The PDK used here is ASAP7 with modified .lib files: the timing, capacitance and power values were changed, while the .lef, .gds and wire RC files are unchanged. All results below are for the modified .lib, and differ from what the original PDK gives.

==> config.mk <==
export PLATFORM = asap7
export DESIGN_NAME = reshape_stream
export DESIGN_NICKNAME = d
export VERILOG_FILES = /design/src/rtl/reshape_pkg.sv /design/src/rtl/reshape_perm.sv /design/src/rtl/reshape_stream.sv
export SDC_FILE = /design/constraint.sdc
export NUM_CORES = 1
export LEC_CHECK = 0
export ABC_AREA = 1
export BC_NLDM_LIB_FILES = /design/modified/asap7sc7p5t_AO_RVT_FF_nldm_211120.lib /design/modified/asap7sc7p5t_INVBUF_RVT_FF_nldm_220122.lib /design/modified/asap7sc7p5t_OA_RVT_FF_nldm_211120.lib /design/modified/asap7sc7p5t_SIMPLE_RVT_FF_nldm_211120.lib /design/modified/asap7sc7p5t_SEQ_RVT_FF_nldm_220123.lib
export BUFFER_PORTS_ARGS = -buffer_cell BUFx2_ASAP7_75t_R
export CELL_PAD_IN_SITES_DETAIL_PLACEMENT = 0
export CELL_PAD_IN_SITES_GLOBAL_PLACEMENT = 1
export CORE_MARGIN = 1
export CORE_UTILIZATION = 30
export CORNER = BC
export CTS_CLUSTER_SIZE = 8
export DETAILED_ROUTE_END_ITERATION = 12
export PLACE_DENSITY = 0.6
export SYNTH_ARGS = -nofsm -noshare
export SYNTH_HDL_FRONTEND = slang
export SYNTH_SLANG_ARGS = --single-unit
==> constraint.sdc <==
# times in ps, capacitances in fF
create_clock -name clk -period 126 [get_ports clk]
set_clock_uncertainty 10 [all_clocks]
set_input_delay 12.6 -clock clk [delete_from_list [all_inputs] [get_ports clk]]
set_output_delay 12.6 -clock clk [all_outputs]
set_load 10 [all_outputs]
==> src/rtl/reshape_pkg.sv <==
// Shared types and constants for the activation reshape stream.
// Latency: n/a (declarations only).
// Backpressure: n/a.
package reshape_pkg;

  // Occupancy of the single-word output buffer.
  typedef enum logic {
    EMPTY = 1'b0,
    FULL  = 1'b1
  } state_t;

  // Direction of the bit permutation applied to an accepted word.
  localparam logic MODE_TO_PLANAR      = 1'b0;
  localparam logic MODE_TO_INTERLEAVED = 1'b1;

  // Width of the bit-plane counter; kept at least one bit wide so the
  // single-level configuration still has a legal register.
  function automatic int plane_cnt_w(input int levels);
    return (levels > 1) ? $clog2(levels) : 1;
  endfunction

endpackage

==> src/rtl/reshape_perm.sv <==
// Combinational bit permutation between lane-interleaved and bit-planar layouts.
// Latency: 0 cycles (pure wiring plus a 2:1 mux on mode).
// Backpressure: none; it sits in front of the buffer register.
module reshape_perm
  import reshape_pkg::*;
#(
  parameter int BINARY_LEVELS = 2,
  parameter int SIMD_WIDTH    = 32
) (
  input  logic                                  mode,
  input  logic [SIMD_WIDTH*BINARY_LEVELS-1:0]   in_data,
  output logic [SIMD_WIDTH*BINARY_LEVELS-1:0]   out_data
);

  logic [SIMD_WIDTH*BINARY_LEVELS-1:0] to_planar;
  logic [SIMD_WIDTH*BINARY_LEVELS-1:0] to_interleaved;

  // Level i of lane j lives at BINARY_LEVELS*j+i when interleaved and at
  // SIMD_WIDTH*i+j when planar; the two maps are exact inverses.
  for (genvar i = 0; i < BINARY_LEVELS; i++) begin : g_level
    for (genvar j = 0; j < SIMD_WIDTH; j++) begin : g_lane
      assign to_planar[SIMD_WIDTH*i + j]         = in_data[BINARY_LEVELS*j + i];
      assign to_interleaved[BINARY_LEVELS*j + i] = in_data[SIMD_WIDTH*i + j];
    end
  end

  assign out_data = (mode == MODE_TO_INTERLEAVED) ? to_interleaved : to_planar;

endmodule

==> src/rtl/reshape_stream.sv <==
// Reshapes activation words between interleaved and planar layouts, optionally one plane per beat.
// Latency: 1 cycle from input acceptance to first output beat; one word per cycle when SERIAL=0.
// Backpressure: single-entry buffer; in_ready only when empty or the final beat leaves this cycle.
module reshape_stream
  import reshape_pkg::*;
#(
  parameter int BINARY_LEVELS = 2,
  parameter int SIMD_WIDTH    = 32,
  parameter int SERIAL        = 0
) (
  input  logic                                                          clk,
  input  logic                                                          rst,
  input  logic                                                          mode,
  input  logic [SIMD_WIDTH*BINARY_LEVELS-1:0]                           in_data,
  input  logic                                                          in_valid,
  output logic                                                          in_ready,
  output logic [((SERIAL != 0) ? SIMD_WIDTH : SIMD_WIDTH*BINARY_LEVELS)-1:0] out_data,
  output logic                                                          out_valid,
  input  logic                                                          out_ready,
  output logic                                                          out_last
);

  localparam int WORD_W = SIMD_WIDTH * BINARY_LEVELS;
  localparam int PW     = plane_cnt_w(BINARY_LEVELS);
  localparam logic [PW-1:0] LAST_PLANE = PW'(BINARY_LEVELS - 1);

  state_t              state_q;
  state_t              state_d;
  logic [WORD_W-1:0]   perm_data;
  logic [WORD_W-1:0]   word_q;
  logic                mode_q;
  logic [PW-1:0]       plane_q;
  logic                in_fire;
  logic                out_fire;
  logic                final_beat;

  // Permute before the register so the output path is a plain flop (plus plane mux).
  reshape_perm #(
    .BINARY_LEVELS (BINARY_LEVELS),
    .SIMD_WIDTH    (SIMD_WIDTH)
  ) u_perm (
    .mode     (mode),
    .in_data  (in_data),
    .out_data (perm_data)
  );

  // Output valid comes only from the buffer state, never from in_valid.
  assign out_valid = (state_q == FULL);

  // Whole-word output and interleaved words finish in one beat; planar words
  // in serial mode finish on the last plane.
  assign final_beat = out_valid &&
                      ((SERIAL == 0) || (mode_q == MODE_TO_INTERLEAVED) || (plane_q == LAST_PLANE));
  assign out_last   = final_beat;

  // Accept when empty, or when the buffered word is leaving this cycle; never during reset.
  assign in_ready = !rst && ((state_q == EMPTY) || (out_ready && final_beat));
  assign in_fire  = in_valid && in_ready;
  assign out_fire = out_valid && out_ready;

  // Buffer state register.
  always_ff @(posedge clk) begin
    if (rst) begin
      state_q <= EMPTY;
    end else begin
      state_q <= state_d;
    end
  end

  // Next-state: load on accept, drain after the final beat unless refilled the same cycle.
  always_comb begin
    state_d = state_q;
    case (state_q)
      EMPTY: begin
        if (in_fire) begin
          state_d = FULL;
        end
      end
      FULL: begin
        if (out_fire && final_beat && !in_fire) begin
          state_d = EMPTY;
        end
      end
      default: state_d = EMPTY;
    endcase
  end

  // Buffered word, its captured mode, and the plane counter for serial output.
  always_ff @(posedge clk) begin
    if (rst) begin
      word_q  <= '0;
      mode_q  <= MODE_TO_PLANAR;
      plane_q <= '0;
    end else begin
      if (in_fire) begin
        word_q <= perm_data;
        mode_q <= mode;
      end
      if (out_fire) begin
        plane_q <= final_beat ? '0 : plane_q + PW'(1);
      end
    end
  end

  if (SERIAL != 0) begin : g_serial
    logic [SIMD_WIDTH-1:0] plane_sel;

    // Pick the current bit-plane out of the buffered planar word.
    always_comb begin
      plane_sel = word_q[SIMD_WIDTH-1:0];
      for (int k = 0; k < BINARY_LEVELS; k++) begin
        if (plane_q == PW'(k)) begin
          plane_sel = word_q[k*SIMD_WIDTH +: SIMD_WIDTH];
        end
      end
    end

    // Interleaved words are not serialised: only their low lane group is emitted.
    assign out_data = (mode_q == MODE_TO_INTERLEAVED) ? word_q[SIMD_WIDTH-1:0] : plane_sel;
  end else begin : g_word
    assign out_data = word_q;
  end

endmodule

==> asap7_excerpts/config.mk <==
# From asap7/config.mk (excerpt)
# The design's config.mk overrides what is set with ?=.
export DONT_USE_CELLS          = *x1p*_ASAP7* *xp*_ASAP7*
export DONT_USE_CELLS          += SDF* ICG*
export PLACE_DENSITY ?= 0.60
export MIN_ROUTING_LAYER       ?= M2
export MIN_CLK_ROUTING_LAYER   ?= M4
export MAX_ROUTING_LAYER       ?= M7
==> asap7_excerpts/tech.lef <==
# From asap7/lef/asap7_tech_1x_201209.lef (excerpt)
LAYER M1
  TYPE ROUTING ;
  DIRECTION VERTICAL ;
  PITCH 0.036 ;
  WIDTH 0.018 ;
END M1
LAYER M2
  TYPE ROUTING ;
  DIRECTION HORIZONTAL ;
  WIDTH 0.018 ;
  PITCH 0.045 0.036 ;
END M2
LAYER M3
  TYPE ROUTING ;
  DIRECTION VERTICAL ;
  PITCH 0.036 ;
  WIDTH 0.018 ;
END M3
LAYER M4
  TYPE ROUTING ;
  DIRECTION HORIZONTAL ;
  PITCH 0.048 ;
  WIDTH 0.024 ;
END M4
LAYER M5
  TYPE ROUTING ;
  DIRECTION VERTICAL ;
  PITCH 0.048 ;
  WIDTH 0.024 ;
END M5
LAYER M6
  TYPE ROUTING ;
  DIRECTION HORIZONTAL ;
  PITCH 0.064 ;
  WIDTH 0.032 ;
END M6
LAYER M7
  TYPE ROUTING ;
  DIRECTION VERTICAL ;
  PITCH 0.064 ;
  WIDTH 0.032 ;
  TYPE ROUTING ;
  DIRECTION VERTICAL ;
END M7
# From asap7/lef/asap7sc7p5t_28_R_1x_220121a.lef (excerpt)
SITE asap7sc7p5t
  CLASS CORE ;
  SIZE 0.054 BY 0.270 ;
END asap7sc7p5t
==> asap7_excerpts/setRC.tcl <==
# From asap7/setRC.tcl (excerpt)
# Resistance in kohm and capacitance in fF, per um of wire. Final timing uses extracted values instead.
set_layer_rc -layer M2 -resistance 4.62311E-02 -capacitance 1.84542E-01
set_layer_rc -layer M3 -resistance 3.63251E-02 -capacitance 1.53955E-01
set_layer_rc -layer M4 -resistance 2.03083E-02 -capacitance 1.89434E-01
set_layer_rc -layer M5 -resistance 1.93005E-02 -capacitance 1.71593E-01
set_layer_rc -layer M6 -resistance 1.18619E-02 -capacitance 1.76146E-01
set_layer_rc -layer M7 -resistance 1.25311E-02 -capacitance 1.47030E-01
set_wire_rc -signal -resistance 3.23151E-02 -capacitance 1.73323E-01
set_wire_rc -clock -resistance 5.13971E-02 -capacitance 1.44549E-01
==> asap7_excerpts/modified/cells.lib <==
/* modified .lib: these are not the original PDK's values */
/* Excerpt of the modified library that the flow read. It holds, for a selection of cell families,
   the type with the most instances after synthesis (run 1). It also covers part of the worst setup
   path after synthesis (run 1). Delay tables are given for some arcs of that path, cut to the rows
   and columns near its slews and loads. Further tables are examples, with their first few index
   points only. Units and nominal conditions, the same in each file, are given once. Other cells,
   attributes and tables are omitted. */
/* /design/modified/asap7sc7p5t_AO_RVT_FF_nldm_211120.lib (modified) */
library (asap7sc7p5t_AO_RVT_FF_nldm_211120) {
  delay_model : table_lookup;
  capacitive_load_unit (1,ff);
  leakage_power_unit : "1pW";
  time_unit : "1ps";
  voltage_unit : "1V";
  nom_voltage : 0.77;
  lu_table_template (delay_template_7x7_x1) {
    variable_1 : input_net_transition;
    variable_2 : total_output_net_capacitance;
  }
  power_lut_template (power_template_7x7_x1) {
    variable_1 : input_transition_time;
    variable_2 : total_output_net_capacitance;
  }
  cell (AOI21x1_ASAP7_75t_R) {
    area : 0.11664;
    leakage_power () {
      value : 111.494;
    }
    pin (Y) {
      direction : output;
      function : "(!A1 * !B) + (!A2 * !B)";
      max_capacitance : 23.04;
      timing () {
        related_pin : "A2";
        timing_sense : negative_unate;
        timing_type : combinational;
        cell_rise (delay_template_7x7_x1) {
          index_1 ("5, 10");
          index_2 ("0.36, 0.72");
          values ( \
            "3.90523, 4.46981", \
            "4.58167, 5.17752" \
          );
        }
      }
      internal_power () {
        related_pin : "B";
        when : "(!A1 * !A2)";
        rise_power (power_template_7x7_x1) {
          index_1 ("5, 10");
          index_2 ("0.36, 0.72, 1.44");
          values ( \
            "0.305312, 0.309807, 0.314479", \
            "0.300174, 0.302668, 0.307067" \
          );
        }
      }
    }
    pin (A1) {
      direction : input;
      capacitance : 1.30178;
      rise_capacitance : 1.28444;
      fall_capacitance : 1.30178;
    }
    pin (A2) {
      direction : input;
      capacitance : 1.14426;
      rise_capacitance : 1.14328;
      fall_capacitance : 1.14426;
    }
    pin (B) {
      direction : input;
      capacitance : 1.3037;
      rise_capacitance : 1.3037;
      fall_capacitance : 1.30109;
    }
  }
}
/* /design/modified/asap7sc7p5t_INVBUF_RVT_FF_nldm_220122.lib (modified) */
library (asap7sc7p5t_INVBUF_RVT_FF_nldm_211120) {
  lu_table_template (delay_template_7x7_x1) {
    variable_1 : input_net_transition;
    variable_2 : total_output_net_capacitance;
  }
  cell (BUFx10_ASAP7_75t_R) {
    area : 0.20412;
    pin (Y) {
      direction : output;
      function : "A";
      max_capacitance : 368.64;
      timing () {
        related_pin : "A";
        timing_sense : positive_unate;
        timing_type : combinational;
        cell_rise (delay_template_7x7_x1) {
          index_1 ("5, 10");
          index_2 ("5.76, 11.52, 23.04");
          values ( \
            "9.95056, 11.4282, 13.9414", \
            "10.9551, 12.431, 14.9452" \
          );
        }
      }
    }
    pin (A) {
      direction : input;
      capacitance : 1.26863;
      rise_capacitance : 1.26712;
      fall_capacitance : 1.26863;
    }
  }
  cell (BUFx2_ASAP7_75t_R) {
    area : 0.0729;
    leakage_power () {
      value : 140.905;
    }
    pin (Y) {
      direction : output;
      function : "A";
      max_capacitance : 92.16;
    }
    pin (A) {
      direction : input;
      capacitance : 0.54819;
      rise_capacitance : 0.54819;
      fall_capacitance : 0.547871;
    }
  }
  cell (INVx1_ASAP7_75t_R) {
    area : 0.04374;
    leakage_power () {
      value : 46.6412;
    }
    pin (Y) {
      direction : output;
      function : "!A";
      max_capacitance : 46.08;
      timing () {
        related_pin : "A";
        timing_sense : negative_unate;
        timing_type : combinational;
        cell_rise (delay_template_7x7_x1) {
          index_1 ("5, 10, 20");
          index_2 ("0.72, 1.44, 2.88");
          values ( \
            "4.42733, 6.11076, 9.4072", \
            "5.68724, 7.54427, 10.8259", \
            "7.47025, 9.93696, 13.8239" \
          );
        }
      }
    }
    pin (A) {
      direction : input;
      capacitance : 0.909342;
      rise_capacitance : 0.909292;
      fall_capacitance : 0.909342;
    }
  }
}
/* /design/modified/asap7sc7p5t_OA_RVT_FF_nldm_211120.lib (modified) */
library (asap7sc7p5t_OA_RVT_FF_nldm_211120) {
  lu_table_template (delay_template_7x7_x1) {
    variable_1 : input_net_transition;
    variable_2 : total_output_net_capacitance;
  }
  cell (OAI21x1_ASAP7_75t_R) {
    area : 0.11664;
    leakage_power () {
      value : 115.384;
    }
    pin (Y) {
      direction : output;
      function : "(!A1 * !A2) + (!B)";
      max_capacitance : 46.08;
      timing () {
        related_pin : "A1";
        timing_sense : negative_unate;
        timing_type : combinational;
        cell_rise (delay_template_7x7_x1) {
          index_1 ("5, 10");
          index_2 ("0.72, 1.44");
          values ( \
            "4.95567, 6.20103", \
            "5.93419, 7.16001" \
          );
        }
      }
    }
    pin (A1) {
      direction : input;
      capacitance : 1.5614;
      rise_capacitance : 1.5614;
      fall_capacitance : 1.5434;
    }
    pin (A2) {
      direction : input;
      capacitance : 1.35944;
      rise_capacitance : 1.35779;
      fall_capacitance : 1.35944;
    }
    pin (B) {
      direction : input;
      capacitance : 1.7374;
      rise_capacitance : 1.73662;
      fall_capacitance : 1.7374;
    }
  }
}
/* /design/modified/asap7sc7p5t_SIMPLE_RVT_FF_nldm_211120.lib (modified) */
library (asap7sc7p5t_SIMPLE_RVT_FF_nldm_250407) {
  lu_table_template (delay_template_7x7) {
    variable_1 : input_net_transition;
    variable_2 : total_output_net_capacitance;
  }
  power_lut_template (power_template_7x7) {
    variable_1 : input_transition_time;
    variable_2 : total_output_net_capacitance;
  }
  cell (AND2x2_ASAP7_75t_R) {
    area : 0.08748;
    cell_leakage_power : 92.3034;
    leakage_power () {
      value : 92.3034;
    }
    pin (Y) {
      direction : output;
      function : "(A * B)";
      max_capacitance : 92.16;
    }
    pin (A) {
      direction : input;
      capacitance : 0.605114;
      rise_capacitance : 0.605114;
      fall_capacitance : 0.593033;
    }
    pin (B) {
      direction : input;
      capacitance : 0.617402;
      rise_capacitance : 0.616469;
      fall_capacitance : 0.617402;
    }
  }
  cell (AND3x1_ASAP7_75t_R) {
    area : 0.08748;
    pin (Y) {
      direction : output;
      function : "(A * B * C)";
      max_capacitance : 46.08;
      timing () {
        related_pin : "A";
        timing_sense : positive_unate;
        timing_type : combinational;
        cell_rise (delay_template_7x7) {
          index_1 ("5, 10, 20");
          index_2 ("0.72, 1.44");
          values ( \
            "8.33789, 9.69301", \
            "9.0026, 10.3502", \
            "10.3202, 11.6749" \
          );
        }
      }
    }
    pin (A) {
      direction : input;
      capacitance : 0.699055;
      rise_capacitance : 0.698092;
      fall_capacitance : 0.699055;
    }
    pin (B) {
      direction : input;
      capacitance : 0.655318;
      rise_capacitance : 0.655318;
      fall_capacitance : 0.643365;
    }
    pin (C) {
      direction : input;
      capacitance : 0.690596;
      rise_capacitance : 0.690596;
      fall_capacitance : 0.677821;
    }
  }
  cell (NAND2x1_ASAP7_75t_R) {
    area : 0.08748;
    cell_leakage_power : 121.948;
    leakage_power () {
      value : 121.948;
    }
    pin (Y) {
      direction : output;
      function : "(!A) + (!B)";
      max_capacitance : 46.08;
      internal_power () {
        related_pin : "B";
        rise_power (power_template_7x7) {
          index_1 ("5, 10, 20");
          index_2 ("0.72, 1.44, 2.88");
          values ( \
            "0.238273, 0.260509, 0.280855", \
            "0.217319, 0.236611, 0.259051", \
            "0.209911, 0.221452, 0.236936" \
          );
        }
      }
    }
    pin (A) {
      direction : input;
      capacitance : 1.23004;
      rise_capacitance : 1.23004;
      fall_capacitance : 1.19165;
    }
    pin (B) {
      direction : input;
      capacitance : 1.23183;
      rise_capacitance : 1.22999;
      fall_capacitance : 1.23183;
    }
  }
  cell (NAND2x2_ASAP7_75t_R) {
    area : 0.1458;
    pin (Y) {
      direction : output;
      function : "(!A) + (!B)";
      max_capacitance : 92.16;
      timing () {
        related_pin : "B";
        timing_sense : negative_unate;
        timing_type : combinational;
        cell_fall (delay_template_7x7) {
          index_1 ("10, 20");
          index_2 ("1.44, 2.88");
          values ( \
            "3.48523, 4.50326", \
            "4.21513, 5.55929" \
          );
        }
      }
    }
    pin (A) {
      direction : input;
      capacitance : 2.39296;
      rise_capacitance : 2.39296;
      fall_capacitance : 2.32126;
    }
    pin (B) {
      direction : input;
      capacitance : 2.53281;
      rise_capacitance : 2.52846;
      fall_capacitance : 2.53281;
    }
  }
  cell (OR2x2_ASAP7_75t_R) {
    area : 0.08748;
    cell_leakage_power : 179.422;
    leakage_power () {
      value : 179.422;
    }
    pin (Y) {
      direction : output;
      function : "(A) + (B)";
      max_capacitance : 92.16;
      timing () {
        related_pin : "A";
        timing_sense : positive_unate;
        timing_type : combinational;
        cell_rise (delay_template_7x7) {
          index_1 ("5, 10, 20");
          index_2 ("1.44, 2.88, 5.76");
          values ( \
            "7.28469, 8.48589, 10.6035", \
            "8.08064, 9.27874, 11.4002", \
            "9.58081, 10.7789, 12.8947" \
          );
        }
      }
    }
    pin (A) {
      direction : input;
      capacitance : 0.545413;
      rise_capacitance : 0.533435;
      fall_capacitance : 0.545413;
    }
    pin (B) {
      direction : input;
      capacitance : 0.54344;
      rise_capacitance : 0.54344;
      fall_capacitance : 0.542897;
    }
  }
}
/* /design/modified/asap7sc7p5t_SEQ_RVT_FF_nldm_220123.lib (modified) */
library (asap7sc7p5t_SEQ_RVT_FF_nldm_220123) {
  lu_table_template (delay_template_7x7) {
    variable_1 : input_net_transition;
    variable_2 : total_output_net_capacitance;
  }
  power_lut_template (passive_power_template_7x1) {
    variable_1 : input_transition_time;
  }
  cell (DFFHQNx1_ASAP7_75t_R) {
    area : 0.2916;
    leakage_power () {
      value : 271.256;
    }
    pin (QN) {
      direction : output;
      function : "IQN";
      max_capacitance : 46.08;
      timing () {
        related_pin : "CLK";
        timing_sense : non_unate;
        timing_type : rising_edge;
        cell_rise (delay_template_7x7) {
          index_1 ("5, 10");
          index_2 ("0.72, 1.44, 2.88");
          values ( \
            "30.0419, 33.0067, 37.8543", \
            "31.4417, 34.3712, 39.2243" \
          );
        }
      }
    }
    pin (CLK) {
      direction : input;
      capacitance : 0.568991;
      rise_capacitance : 0.564019;
      fall_capacitance : 0.568991;
      internal_power () {
        when : "(!D * !QN)";
        fall_power (passive_power_template_7x1) {
          index_1 ("5, 10");
          values ( \
            "0.992716, 0.984703" \
          );
        }
      }
    }
    pin (D) {
      direction : input;
      capacitance : 0.677272;
      rise_capacitance : 0.677272;
      fall_capacitance : 0.674989;
    }
    ff (IQN,IQNN) {
      clocked_on : "CLK";
      next_state : "!D";
    }
  }
}
The following results are with the modified .lib, not the original.
# Yosys cells after proc, flatten, opt, wreduce, memory -nomap -nowiden
# Index checks and enable logic that the tools add are counted.
# totals
ff_bits,65
out_inout_bits,67
inputBits,69
wordCells,15
# classes
n_bitwise,1
reduce_logical,8
mux,4
# op_table
operator,n
2-to-1 mux 63 bit,1
logical AND 1 bit,5
logical NOT 1 bit,2
2-to-1 mux 1 bit,2
one-hot mux 1 bit (2 select lines),1
logical OR 1 bit,1
NOT 1 bit,1

# Longest topological paths before layout
# Gate-level depths: netlist (run 1).
# depth
ltp_word,8
depth_mapped,7
mapped_depth_nobuf,4

# By module
# A second synthesis (run 1) with hierarchy kept.
# hier_totals
hier_cells,620
hier_area_um2,90.411
# modules_own_cells
module,seq_area_each_um2,instances,cells_per_inst,area_per_inst_um2
reshape_stream,18.954,1,422,64.823
reshape_perm,0.000,1,198,25.588

# Least setup slack after synthesis (run 1)
# OpenSTA, ideal clock, no wires.
# synth_path
path_type,register to register
from,reg state_q (netlist: out_last)
to,reg word_q[10] (netlist: out_data[10])
required_time_ps,102.4
stages_incl_launch_ff,7
arrival_ps,86.5
setup_time_ps,13.6
path_slack_ps,16.0
period_less_slack_ps,110.0
path_buffers,2
cell_sequence,DFFHQNx1 OR2x2 AND3x1 BUFx10 BUFx12f NAND2x2 AOI21x1
# synth_between
elab_chain_len,4
word_cells_on_any_way,5
cone_classes,1 x bitwise; 4 x reduce/logical
# synth_rtl
element,line_no,source
from (decl),reshape_stream.sv:27,state_t state_q;
from (signal assigned),reshape_stream.sv:66,state_q <= state_d;
logical AND 1 bit / NOT 1 bit (equally long branches),-,
logical OR 1 bit (*),reshape_stream.sv:57,assign in_ready = !rst && ((state_q == EMPTY) || (out_ready && final_beat));
logical AND 1 bit (*),reshape_stream.sv:57,
logical AND 1 bit (*),reshape_stream.sv:58,assign in_fire = in_valid && in_ready;
to (signal assigned),reshape_stream.sv:96,word_q <= perm_data;
to (decl),reshape_stream.sv:30,logic [WORD_W-1:0] word_q;
# Every way passes the cells marked *; elsewhere a longest branch is shown, timed or not.
# A chain may end at the register's enable or synchronous reset.

# Final worst setup path (run 1)
# layout_path
from,reg state_q (netlist: out_last)
to,reg word_q[4] (netlist: out_data[4])
# The elaborated chain is that of the path after synthesis.

# Cells and area after synthesis (run 1), for the excerpt's cell types
# synth_cells_by_type
lib_cell,n,total_area_um2
NAND2x1,128,11.197
INVx1,125,5.468
DFFHQNx1,65,18.954
AOI21x1,65,7.582
NAND2x2,60,8.748
OAI21x1,60,6.998
BUFx2,12,0.875
BUFx10,1,0.204
AND2x2,1,0.087
AND3x1,1,0.087
OR2x2,1,0.087
types not in the excerpt (6),26,3.645
all cells,545,63.933

# Slew, load and delay along the worst setup path after synthesis (run 1)
# OpenSTA, ideal clock, no wires.
# synth_launch
path_type,register to register
launch_clk_at_ps,0.0
# synth_path_arcs
lib_cell,pins,edges,input_slew_ps,output_load_fF,cell_delay_ps
DFFHQNx1,CLK -> QN,rise -> rise,0.0,1.44,31.7
OR2x2,A -> Y,rise -> rise,15.5,4.20,11.1
AND3x1,A -> Y,rise -> rise,8.1,1.27,9.8
BUFx10,A -> Y,rise -> rise,6.4,19.75,13.5
BUFx12f,A -> Y,rise -> rise,11.7,25.28,12.8
NAND2x2,B -> Y,rise -> fall,12.2,1.14,3.4
AOI21x1,A2 -> Y,fall -> rise,4.0,0.68,4.3
# synth_path_end
arrival_ps,86.5
required_time_ps,102.4
path_slack_ps,16.0

The following results are with the modified .lib, not the original.
==> key figures, run 1 <==
Route
  – Routed Antenna Nets: 0
  – Total number of vias: 5637
  – Routed WL per cell: 1.425 µm
  – DRC Markers: 0
  – TritonRoute pass-1 iters: 3
  – Vias/cell: 5.318
  – Drt total wl: 1511 µm
  – Starting DRT DRC Count: 86

Worst setup path
  – Setup crit end kind: flop
  – Critical Path AT: 138 ps
  – Crit-path max FO: 10
  – CP Launch Type: flop
  – CP Class: reg -> reg
  – Worst Path Required: 141 ps

Logic synthesis
  – Avg Inst Size Synth: 0.1173 µm²
  – Asr flop ratio synth: 0
  – Most common cell in the netlist: NAND2x1
  – Top cell type's share of synthesized area: 0.2965
  – Post-synth top cells: NAND2x1 (128), INVx1 (125), AOI21x1 (65), DFFHQNx1 (65)
  – Cells after Synth: 545
  – Area leader, netlist: DFFHQNx1
  – Yosys reg bits: 65
  – Post-synthesis sequential area ratio: 0.2965
  – Syn nets: 614
  – Yosys warns: 1
  – Synth cell types: 17
  – Ranking of synthesized cells by area: DFFHQNx1 (30%), NAND2x1 (18%), NAND2x2 (14%)
  – Top FF cell, synth: DFFHQNx1
  – Mapped Area: 63.93 µm²

Pwr
  – Internal Dissipation: 1.566 mW
  – Clk pwr share: 0.200
  – Sw power: 0.9023 mW
  – Total power per unit cell area: 25270 mW/mm²
  – Combinational fraction of design power: 0.337
  – Sw Share: 0.3656
  – VDD IR max: 5.734 mV
  – Power, Total: 2.468 mW
  – Seq pwr share: 0.463
  – Leakage power: 104.8 nW

Clocking
  – CTS H-Tree Depth: 3
  – CTS tree: done
  – Skew-Pair Late Insertion Delay: 31 ps
  – Reg clk slew, reported paths: 12 ps
  – Clk buf depth: 2
  – Root Driver: BUFx4
  – Clock sink count: 65
  – TritonCTS buffer count: 9

STA
  – # setup viols final: 0
  – Worst-margin pin slew: 98.40 ps
  – Fmax: 8099 MHz
  – Worst slew margin: 0.6925
  – Final hold viol count: 0
  – Fin crit share: 0.9800
  – Slew Limit Fails: 0
  – Post-layout min period: 123.5 ps
  – Worst hold margin: 0.4902 ps

Cells and area
  – FF/Latch Area: 18.95 µm²
  – Multi-input gate area: 35.06 µm²
  – Layout Nets: 1018
  – Syn-to-layout area delta: 52.79%
  – Diode count: 0
  – Filler cell count in the final layout: 1170
  – Layout cell share with drive strength beyond 1: 0.5346

Place
  – DP HPWL: 1077 µm
  – Count of input and output buffers: 135
  – Gpl congestion: 0.5305

Floorplan
  – Height of the die: 16.60 µm
  – Row count: 53
  – Die width: 16.60 µm
  – Ports: 136
  – Initial core utilization: 0.3076
  – Die ar.: 275.5 µm²
  – Core Region: 207.9 µm²

Run status
  – Status: complete, no violations

GRT
  – First-pass GRT wire length: 2420 µm
  – Total global routing track utilization: 0.06691
  – GR Overflow Total: 0
  – Pin count of the biggest net entering global routing: 43
  – Vias in the first global route: 5420

Worst hold path
  – Class of the worst hold path: in -> reg

Flow run
  – Max-Cap Viols: 0
-- routing by layer --
layer / vias up / global-route usage / routed length (µm)
M1: 2410 / - / -
M4: 76 / 0.02814 / 116
M3: 244 / 0.1247 / 693
M7: - / 0 / 0
M5: 0 / 0.02578 / 67
M6: 0 / 0 / 0
M2: 2907 / 0.1495 / 633
-- power groups by stage --
stage | Clock, mW | Sequential (mW) | Combinational, mW
finish | 0.494 | 1.14 | 0.831
global route | 0.528 | 1.14 | 0.867
CTS | 0.505 | 1.14 | 0.781
detailed placement | 0 | 1.18 | 0.695
global placement | 0 | 1.18 | 0.694
floorplan | 0 | 1.18 | 0.558
-- logic make-up (layout without fill, tap and decap cells) --
family                 count (synthesis)  after routing  share of synthesized area
and+or+nand+nor                      192            192                     0.3186
buffers and inverters                163            572                     0.1569
AOI/OAI and AO/OA                    125            125                     0.2281
DFF                                   65             65                     0.2965
-- what timing repair did --
item                                    4_1_cts  5_1_grt
pin swaps                                     0        1
resized for setup                             1        2
hold endpoints to repair                     65       34
setup buffers                                 0        1
endpoints found under the setup margin        1        7
hold buffers                                162       94
-- per-stage QoR --
stage	util	TNS (ps)	cell area, µm²	worst slack [ps]	cells
global placement	0.3722	0	77.36	10.85	787
detailed placement	0.3722	0	77.36	9.924	787
floorplan	-	0	63.93	15.98	545
global route	0.4699	-0.01526	97.69	-0.01208	1060
CTS	0.4358	0	90.59	2.437	965
finish	0.4699	0	97.69	2.522	1060
-- critical path, stage by stage (launching register included) --
cell and delay [ps]:
DFFHQNx1 35, OR2x2 11, AND3x4 11, BUFx10 11, NAND2x2 4, BUFx2 9, AOI21x1 4, BUFx2 9
-- flip-flops by register name (all words and copies together), names as in the netlist --
signal / flops
out_data: 64
out_last: 1
-- final timing paths --
path                   to  slack [ps]    startpoint  cells after the start
max           out_data[4]           3      out_last                      7
max reg2reg   out_data[4]           3      out_last                      7
min           out_data[2]         0.5    in_data[1]                      7
min reg2reg  out_data[49]          27  out_data[49]                      3
-- cells in the final DEF (no fill, tap or decap) --
cell      count
BUFx10        1
DFFHQNx1     65
INVx2         2
OAI21x1      60
AND2x2        1
INVx3         6
BUFx6f       21
BUFx24        1
AOI21x1      65
BUFx4         9
NAND2x1     128
AND3x4        1
BUFx2       389
OR2x2         1
NAND3x1       1
NAND2x2      60
BUFx3        18
INVx1       125
-- layout make-up --
type,instances,area share
Multi-Input combinational cell,317,0.3590
Timing Repair Buffer,430,0.3443
Sequential cell,65,0.1940
Inverter,126,0.05672
Tap cell,106,0.03164
Clock buffer,9,0.009403
Clock inverter,7,0.004925
Power figures use the tool's default switching activity.
==> run 2: changes to the inputs <==
--- a/config.mk
+++ b/config.mk
@@ -16,6 +16,7 @@
 export CTS_CLUSTER_SIZE = 8
 export DETAILED_ROUTE_END_ITERATION = 12
 export PLACE_DENSITY = 0.6
+export RECOVER_POWER = 50
 export SYNTH_ARGS = -nofsm -noshare
 export SYNTH_HDL_FRONTEND = slang
 export SYNTH_SLANG_ARGS = --single-unit
The following results are with the modified .lib, not the original.
==> run 2 against run 1 <==
Via count about the same. Total power is essentially flat. Register-to-register slack worse by 2 ps. First-iteration DRC count grew 1.2%. Sequential power barely moved. Setup slack worse by 1.7 ps. Final cell count is the same. Critical endpoint is now out_data[30]. Largest cell class unchanged. Largest power group unchanged.
==> key figures, run 2 (synthesized netlist as in run 1, its figures left out) <==
Pwr
  – Leakage power: 104.6 nW (-0.18%)
  – VDD IR max: 5.732 mV (about the same)
  – Sw Share: 0.3656 (about the same)
  – Power, Total: 2.467 mW (about the same)
  – Clk pwr share: 0.200 (about the same)
  – Sw power: 0.9018 mW (about the same)
  – Seq pwr share: 0.463 (about the same)
  – Internal Dissipation: 1.565 mW (about the same)
  – Combinational fraction of design power: 0.336 (about the same)
  – Total power per unit cell area: 25270 mW/mm² (about the same)

Worst setup path
  – Crit-path max FO: 10 (unchanged)
  – R2R depth: 7 (unchanged)
  – CP peak stage delay: 35 ps (about the same)
  – CP Class: reg -> reg
  – Crit-path cells: OR2x2, AND3x4, BUFx6f, BUFx2, NAND2x2, BUFx2, AOI21x1
  – Critical Path AT: 141 ps (+3 ps)
  – Most common cell on crit path: BUFx2
  – Worst path slowest cell: DFFHQNx1
  – Setup crit end kind: flop
  – Worst Path Required: 142 ps (about the same)
  – CP Launch Type: flop

GRT
  – Total global routing track utilization: 0.06691 (unchanged)
  – First-pass GRT wire length: 2420 µm (unchanged)
  – Pin count of the biggest net entering global routing: 43 (unchanged)
  – Vias in the first global route: 5420 (unchanged)
  – GR Overflow Total: 0 (unchanged)

Place
  – Placed Instances: 787 (unchanged)
  – Placed cell area: 77.36 µm² (unchanged)
  – Count of input and output buffers: 135 (unchanged)
  – Gpl congestion: 0.5305 (unchanged)
  – DP HPWL: 1077 µm (unchanged)
  – Post-Place Worst Slack: 9.924 ps (unchanged)

Route
  – Routed Antenna Nets: 0 (unchanged)
  – Starting DRT DRC Count: 87 (+1.2%)
  – Total number of vias: 5640 (+0.053%)
  – Drt total wl: 1509 µm (-0.13%)
  – Vias/cell: 5.321 (about the same)
  – Routed WL per cell: 1.424 µm (-0.13%)
  – DRC Markers: 0 (unchanged)
  – TritonRoute pass-1 iters: 3 (unchanged)

Cells and area
  – Layout Nets: 1018 (unchanged)
  – Syn-to-layout area delta: 52.66% (about the same)
  – Filler cell count in the final layout: 1169 (-0.085%)
  – Diode count: 0 (unchanged)
  – Most frequent cells in the layout: BUFx2 (391), NAND2x1 (128), INVx1 (125)
  – Layout cell share with drive strength beyond 1: 0.5346 (unchanged)
  – Max reg flops: 64 (unchanged)
  – Multi-input gate area: 35.06 µm² (unchanged)
  – Most common cell after layout, fill and taps aside: BUFx2
  – Fin cells: 1060 (unchanged)
  – Layout Utilization: 0.4695 (about the same)
  – Finished Cell Area: 97.60 µm² (about the same)
  – FF/Latch Area: 18.95 µm² (unchanged)

Floorplan
  – Core Region: 207.9 µm² (unchanged)
  – Row count: 53 (unchanged)
  – Height of the die: 16.60 µm (unchanged)
  – Die ar.: 275.5 µm² (unchanged)
  – Die width: 16.60 µm (unchanged)
  – Initial core utilization: 0.3076 (unchanged)
  – Ports: 136 (unchanged)

STA
  – Post-layout min period: 125.1 ps (+1.672 ps)
  – Final worst slack: 0.8504 ps (-1.672 ps)
  – Total Neg Setup Slack: 0 ps (unchanged)
  – Worst-margin pin slew: 98.40 ps (+0.002136 ps)
  – Worst hold margin: 0.4897 ps (-0.0004680 ps)
  – # setup viols final: 0 (unchanged)
  – Slew Limit Fails: 0 (unchanged)
  – Final hold viol count: 0 (unchanged)
  – Worst slew margin: 0.6925 (about the same)
  – Fmax: 7990 MHz (-1.3%)
  – Fin crit share: 0.9933 (+0.01327)

Clocking
  – CTS H-Tree Depth: 3 (unchanged)
  – Skew-Pair Late Insertion Delay: 31 ps (about the same)
  – Clk buf depth: 2 (unchanged)
  – Reg clk slew, reported paths: 13 ps (about the same)
  – TritonCTS buffer count: 9 (unchanged)
  – Clock sink count: 65 (unchanged)
  – CTS tree: done
  – Root Driver: BUFx4

Flow run
  – Max-Cap Viols: 0 (unchanged)

Worst hold path
  – Class of the worst hold path: in -> reg
  – Hold Path Depth: 7 (unchanged)

Run status
  – Status: complete, no violations
==> run 2: layout make-up <==
| class | instances | area share |
|---|---|---|
| Multi-Input combinational cell | 317 | 0.3593 |
| Sequential cell | 65 | 0.1942 |
| Clock inverter | 7 | 0.004930 |
| Inverter | 126 | 0.05677 |
| Tap cell | 106 | 0.03167 |
| Timing Repair Buffer | 430 | 0.3437 |
| Clock buffer | 9 | 0.009411 |
==> run 2: power by group through the flow <==
stage	clock network, mW	logic, mW	registers [mW]
2_1_floorplan	0	0.558	1.18
3_3_place_gp	0	0.694	1.18
3_5_place_dp	0	0.695	1.18
4_1_cts	0.505	0.781	1.14
5_1_grt	0.528	0.866	1.14
6_report	0.494	0.830	1.14
==> run 2: critical path, delay by kind of cell (launching register included) <==
kind | cells | cell delay [ps]
buf+inv | 3 | 37
flops | 1 | 35
simple gates | 3 | 25
compound gates | 1 | 4
==> run 2: final timing paths <==
| check | start | to | slack [ps] |
|---|---|---|---|
| worst max-delay path | out_last | out_data[30] | 0.9 |
| worst min-delay path | in_data[1] | out_data[2] | 0.5 |
| worst max register to register | out_last | out_data[30] | 0.9 |
| worst min register to register | out_data[49] | out_data[49] | 27 |
==> run 2: repair_timing <==
action | in CTS | in global routing
hold endpoints to repair | 65 | 34
hold buffers | 162 | 94
setup endpoints to repair | 1 | 7
resized for setup | 1 | 2
pin swaps | 0 | 1
setup buffers | 0 | 1
==> run 2: layer usage <==
metal | share of wire | vias to the layer above | wire (µm) | GRT usage
M7 | 0 | - | 0 | 0
M6 | 0 | 0 | 0 | 0
M5 | 0.044 | 0 | 67 | 0.02578
M4 | 0.076 | 76 | 115 | 0.02814
M3 | 0.46 | 245 | 692 | 0.1247
M2 | 0.42 | 2909 | 634 | 0.1495
M1 | - | 2410 | - | -
==> run 3: changes to the inputs <==
--- a/config.mk
+++ b/config.mk
@@ -8,15 +8,17 @@
 export ABC_AREA = 1
 export BC_NLDM_LIB_FILES = /design/modified/asap7sc7p5t_AO_RVT_FF_nldm_211120.lib /design/modified/asap7sc7p5t_INVBUF_RVT_FF_nldm_220122.lib /design/modified/asap7sc7p5t_OA_RVT_FF_nldm_211120.lib /design/modified/asap7sc7p5t_SIMPLE_RVT_FF_nldm_211120.lib /design/modified/asap7sc7p5t_SEQ_RVT_FF_nldm_220123.lib
 export BUFFER_PORTS_ARGS = -buffer_cell BUFx2_ASAP7_75t_R
-export CELL_PAD_IN_SITES_DETAIL_PLACEMENT = 0
-export CELL_PAD_IN_SITES_GLOBAL_PLACEMENT = 1
+export CELL_PAD_IN_SITES_DETAIL_PLACEMENT = 2
+export CELL_PAD_IN_SITES_GLOBAL_PLACEMENT = 2
 export CORE_MARGIN = 1
 export CORE_UTILIZATION = 30
 export CORNER = BC
 export CTS_CLUSTER_SIZE = 8
 export DETAILED_ROUTE_END_ITERATION = 12
-export PLACE_DENSITY = 0.6
+export PLACE_DENSITY = 0.64
 export RECOVER_POWER = 50
 export SYNTH_ARGS = -nofsm -noshare
 export SYNTH_HDL_FRONTEND = slang
+export SYNTH_HIERARCHICAL = 1
+export SYNTH_MINIMUM_KEEP_SIZE = 0
 export SYNTH_SLANG_ARGS = --single-unit
The following results are with the modified .lib, not the original.
==> run 3 against run 2 <==
Setup slack worse by 3.4 ps. Synthesized area increased by 41%. Design area increased by 20%. Combinational power up 43%. Maximum frequency fell by 2.6%. Via count is 3.9% higher. Utilization decreased by 7.1 points. Hold slack improved by 1.1 ps. Sequential power rose by 8%. Clock power down 3%. The flow now finishes with violations (negative setup slack). Clock-buffer cell count rose by 2. Wire length grew 45%.
==> key figures, run 3 <==
Pwr
  – Total power per unit cell area: 24700 mW/mm² (-2.2%)
  – Seq pwr share: 0.424 (-0.039)
  – Sw Share: 0.4132 (+0.04762)
  – Leakage power: 132.8 nW (+27%)
  – Combinational fraction of design power: 0.411 (+0.075)
  – Clk pwr share: 0.165 (-0.035)
  – Internal Dissipation: 1.700 mW (+8.6%)
  – Power, Total: 2.897 mW (+17%)
  – Sw power: 1.197 mW (+33%)
  – VDD IR max: 4.603 mV (-20%)

Route
  – DRT M2 WL: 794 µm (+25%)
  – Total number of vias: 5859 (+3.9%)
  – Starting DRT DRC Count: 83 (-4.6%)
  – Detail Route M4 WL: 113 µm (-1.7%)
  – Drt total wl: 2190 µm (+45%)
  – M3 wire length: 1195 µm (+73%)
  – TritonRoute pass-1 iters: 2 (-1)
  – Routed WL per cell: 2.028 µm (+42%)
  – Routed Antenna Nets: 0 (unchanged)
  – Vias/cell: 5.425 (+2.0%)
  – DRC Markers: 0 (unchanged)

GRT
  – Pin count of the biggest net entering global routing: 25 (-42%)
  – Total global routing track utilization: 0.07557 (+0.008661)
  – Vias in the first global route: 6660 (+23%)
  – GR Overflow Total: 0 (unchanged)
  – First-pass GRT wire length: 3490 µm (+44%)

Logic synthesis
  – Post-synthesis sequential area ratio: 0.2096 (-0.08682)
  – Most common cell in the netlist: NAND2x2
  – Post-synth top cells: NAND2x2 (188), NAND2x1 (120), DFFHQNx1 (65), INVx1 (65), NOR2x1 (64)
  – Ranking of synthesized cells by area: NAND2x2 (30%), DFFHQNx1 (21%), NAND3x2 (16%)
  – Asr flop ratio synth: 0 (unchanged)
  – Mapped Area: 90.41 µm² (+41%)
  – Yosys warns: 33 (+32)
  – Cells after Synth: 620 (+14%)
  – Avg Inst Size Synth: 0.1458 µm² (+24%)
  – Yosys reg bits: 65 (unchanged)
  – Synth cell types: 16 (-1)
  – Syn nets: 689 (+12%)
  – Area leader, netlist: NAND2x2
  – Top FF cell, synth: DFFHQNx1
  – Top cell type's share of synthesized area: 0.3032 (+0.006712)

Clocking
  – Skew-Pair Late Insertion Delay: 31 ps (about the same)
  – Clock sink count: 65 (unchanged)
  – Reg clk slew, reported paths: 12 ps (about the same)
  – TritonCTS buffer count: 9 (unchanged)
  – CTS H-Tree Depth: 3 (unchanged)
  – CTS tree: done
  – Clk buf depth: 2 (unchanged)
  – Root Driver: BUFx4

Worst setup path
  – Crit-path max FO: 10 (unchanged)
  – CP Launch Type: flop
  – Setup crit end kind: flop
  – CP Class: reg -> reg
  – Critical Path AT: 144 ps (+3 ps)
  – R2R setup slack: -3 ps (-3 ps)
  – Worst Path Required: 141 ps (about the same)

Floorplan
  – Die ar.: 374.8 µm² (+36%)
  – Row count: 63 (+19%)
  – Die width: 19.36 µm (+17%)
  – Core Region: 293.9 µm² (+41%)
  – Ports: 136 (unchanged)
  – Initial core utilization: 0.3076 (about the same)
  – Height of the die: 19.36 µm (+17%)

Place
  – Count of input and output buffers: 135 (unchanged)
  – DP HPWL: 1609 µm (+49%)
  – Gpl congestion: 0.5296 (-0.17%)

STA
  – Worst slew margin: 0.8099 (+0.1174)
  – RSZ-0062 raised after global routing: yes
  – Worst-margin pin slew: 60.84 ps (-37.56 ps)
  – Slew Limit Fails: 0 (unchanged)
  – # setup viols final: 16 (+16)
  – Worst hold margin: 1.605 ps (+1.116 ps)
  – Fin crit share: 1.020 (+0.02691)
  – Total Neg Setup Slack: -25.68 ps (-25.68 ps)
  – Fmax: 7780 MHz (-2.6%)
  – Final hold viol count: 0 (unchanged)
  – Final worst slack: -2.541 ps (-3.391 ps)
  – Post-layout min period: 128.5 ps (+3.391 ps)

Flow run
  – Max-Cap Viols: 0 (unchanged)

Cells and area
  – Most frequent cells in the layout: BUFx2 (316), NAND2x2 (188), NAND2x1 (120)
  – Max reg flops: 64 (unchanged)
  – Layout Nets: 1019 (+0.098%)
  – Most common cell after layout, fill and taps aside: BUFx2
  – Diode count: 0 (unchanged)
  – Layout Utilization: 0.3989 (-0.07061)
  – Layout cell share with drive strength beyond 1: 0.6541 (+0.1195)
  – Syn-to-layout area delta: 29.69%

Worst hold path
  – Class of the worst hold path: in -> reg

Run status
  – Status: finished, violations left
  – Failing checks: negative setup slack
run 3: final cells by class:
cell class / instances / area (µm²)
clock buffer: 11 / 1.137
clock inverter: 4 / 0.2333
fill: 1794 / 176.7
inverter: 68 / 3.178
multi-input combinational: 440 / 60.94
sequential: 65 / 18.95
tap: 126 / 3.674
timing repair buffer: 366 / 29.13
run 3: metal layers:
layer  vias to the layer above  part of all wire  global-route usage
M7                           -                 0                   0
M6                           0                 0                   0
M5                           0             0.040             0.02029
M4                          91             0.052             0.02471
M3                         194              0.55              0.1694
M2                        3147              0.36              0.1497
M1                        2427                 -                   -
run 3: power by group through the flow:
| stage | Sequential (mW) | Combinational (mW) | Clock [mW] |
|---|---|---|---|
| 6_report | 1.23 | 1.19 | 0.478 |
| 5_1_grt | 1.23 | 1.24 | 0.514 |
| 4_1_cts | 1.23 | 1.19 | 0.492 |
| 3_5_place_dp | 1.26 | 1.08 | 0 |
| 3_3_place_gp | 1.26 | 1.08 | 0 |
| 2_1_floorplan | 1.25 | 0.911 | 0 |
run 3: kinds of logic after synthesis:
family          Yosys count  synth area share
compound gates            2          0.002580
flops                    65            0.2096
buf+inv                 115            0.1163
simple gates            438            0.6715
run 3: final timing paths:
check	start	end	cells past startpoint
setup / recovery	out_last	out_data[4]	7
hold / removal	in_data[58]	out_data[53]	7
setup reg to reg	out_last	out_data[4]	7
hold reg to reg	out_data[63]	out_data[63]	3
run 3: per-stage QoR:
stage / setup WS, ps / cell area, µm² / std cells
floorplan: 3.855 / 90.41 / 620
global placement: 7.038 / 101.8 / 879
detailed placement: 6.269 / 101.8 / 879
CTS: -3.764 / 116.7 / 1076
global route: -7.822 / 117.3 / 1080
finish: -2.541 / 117.3 / 1080
run 3: what timing repair did:
action,CTS,global route
pin swaps,1,1
gates resized for setup,4,7
setup endpoints to repair,1,35
setup buffers,2,1
hold buffers,180,3
hold endpoints to repair,65,7
run 3: critical path: stages, from the launching register on:
cell and delay [ps]:
DFFHQNx1 41, INVx3 7, AOI21x1 7, BUFx6f 9
BUFx3 16, BUFx6f 15, NAND3x2 5, NAND2x2 4
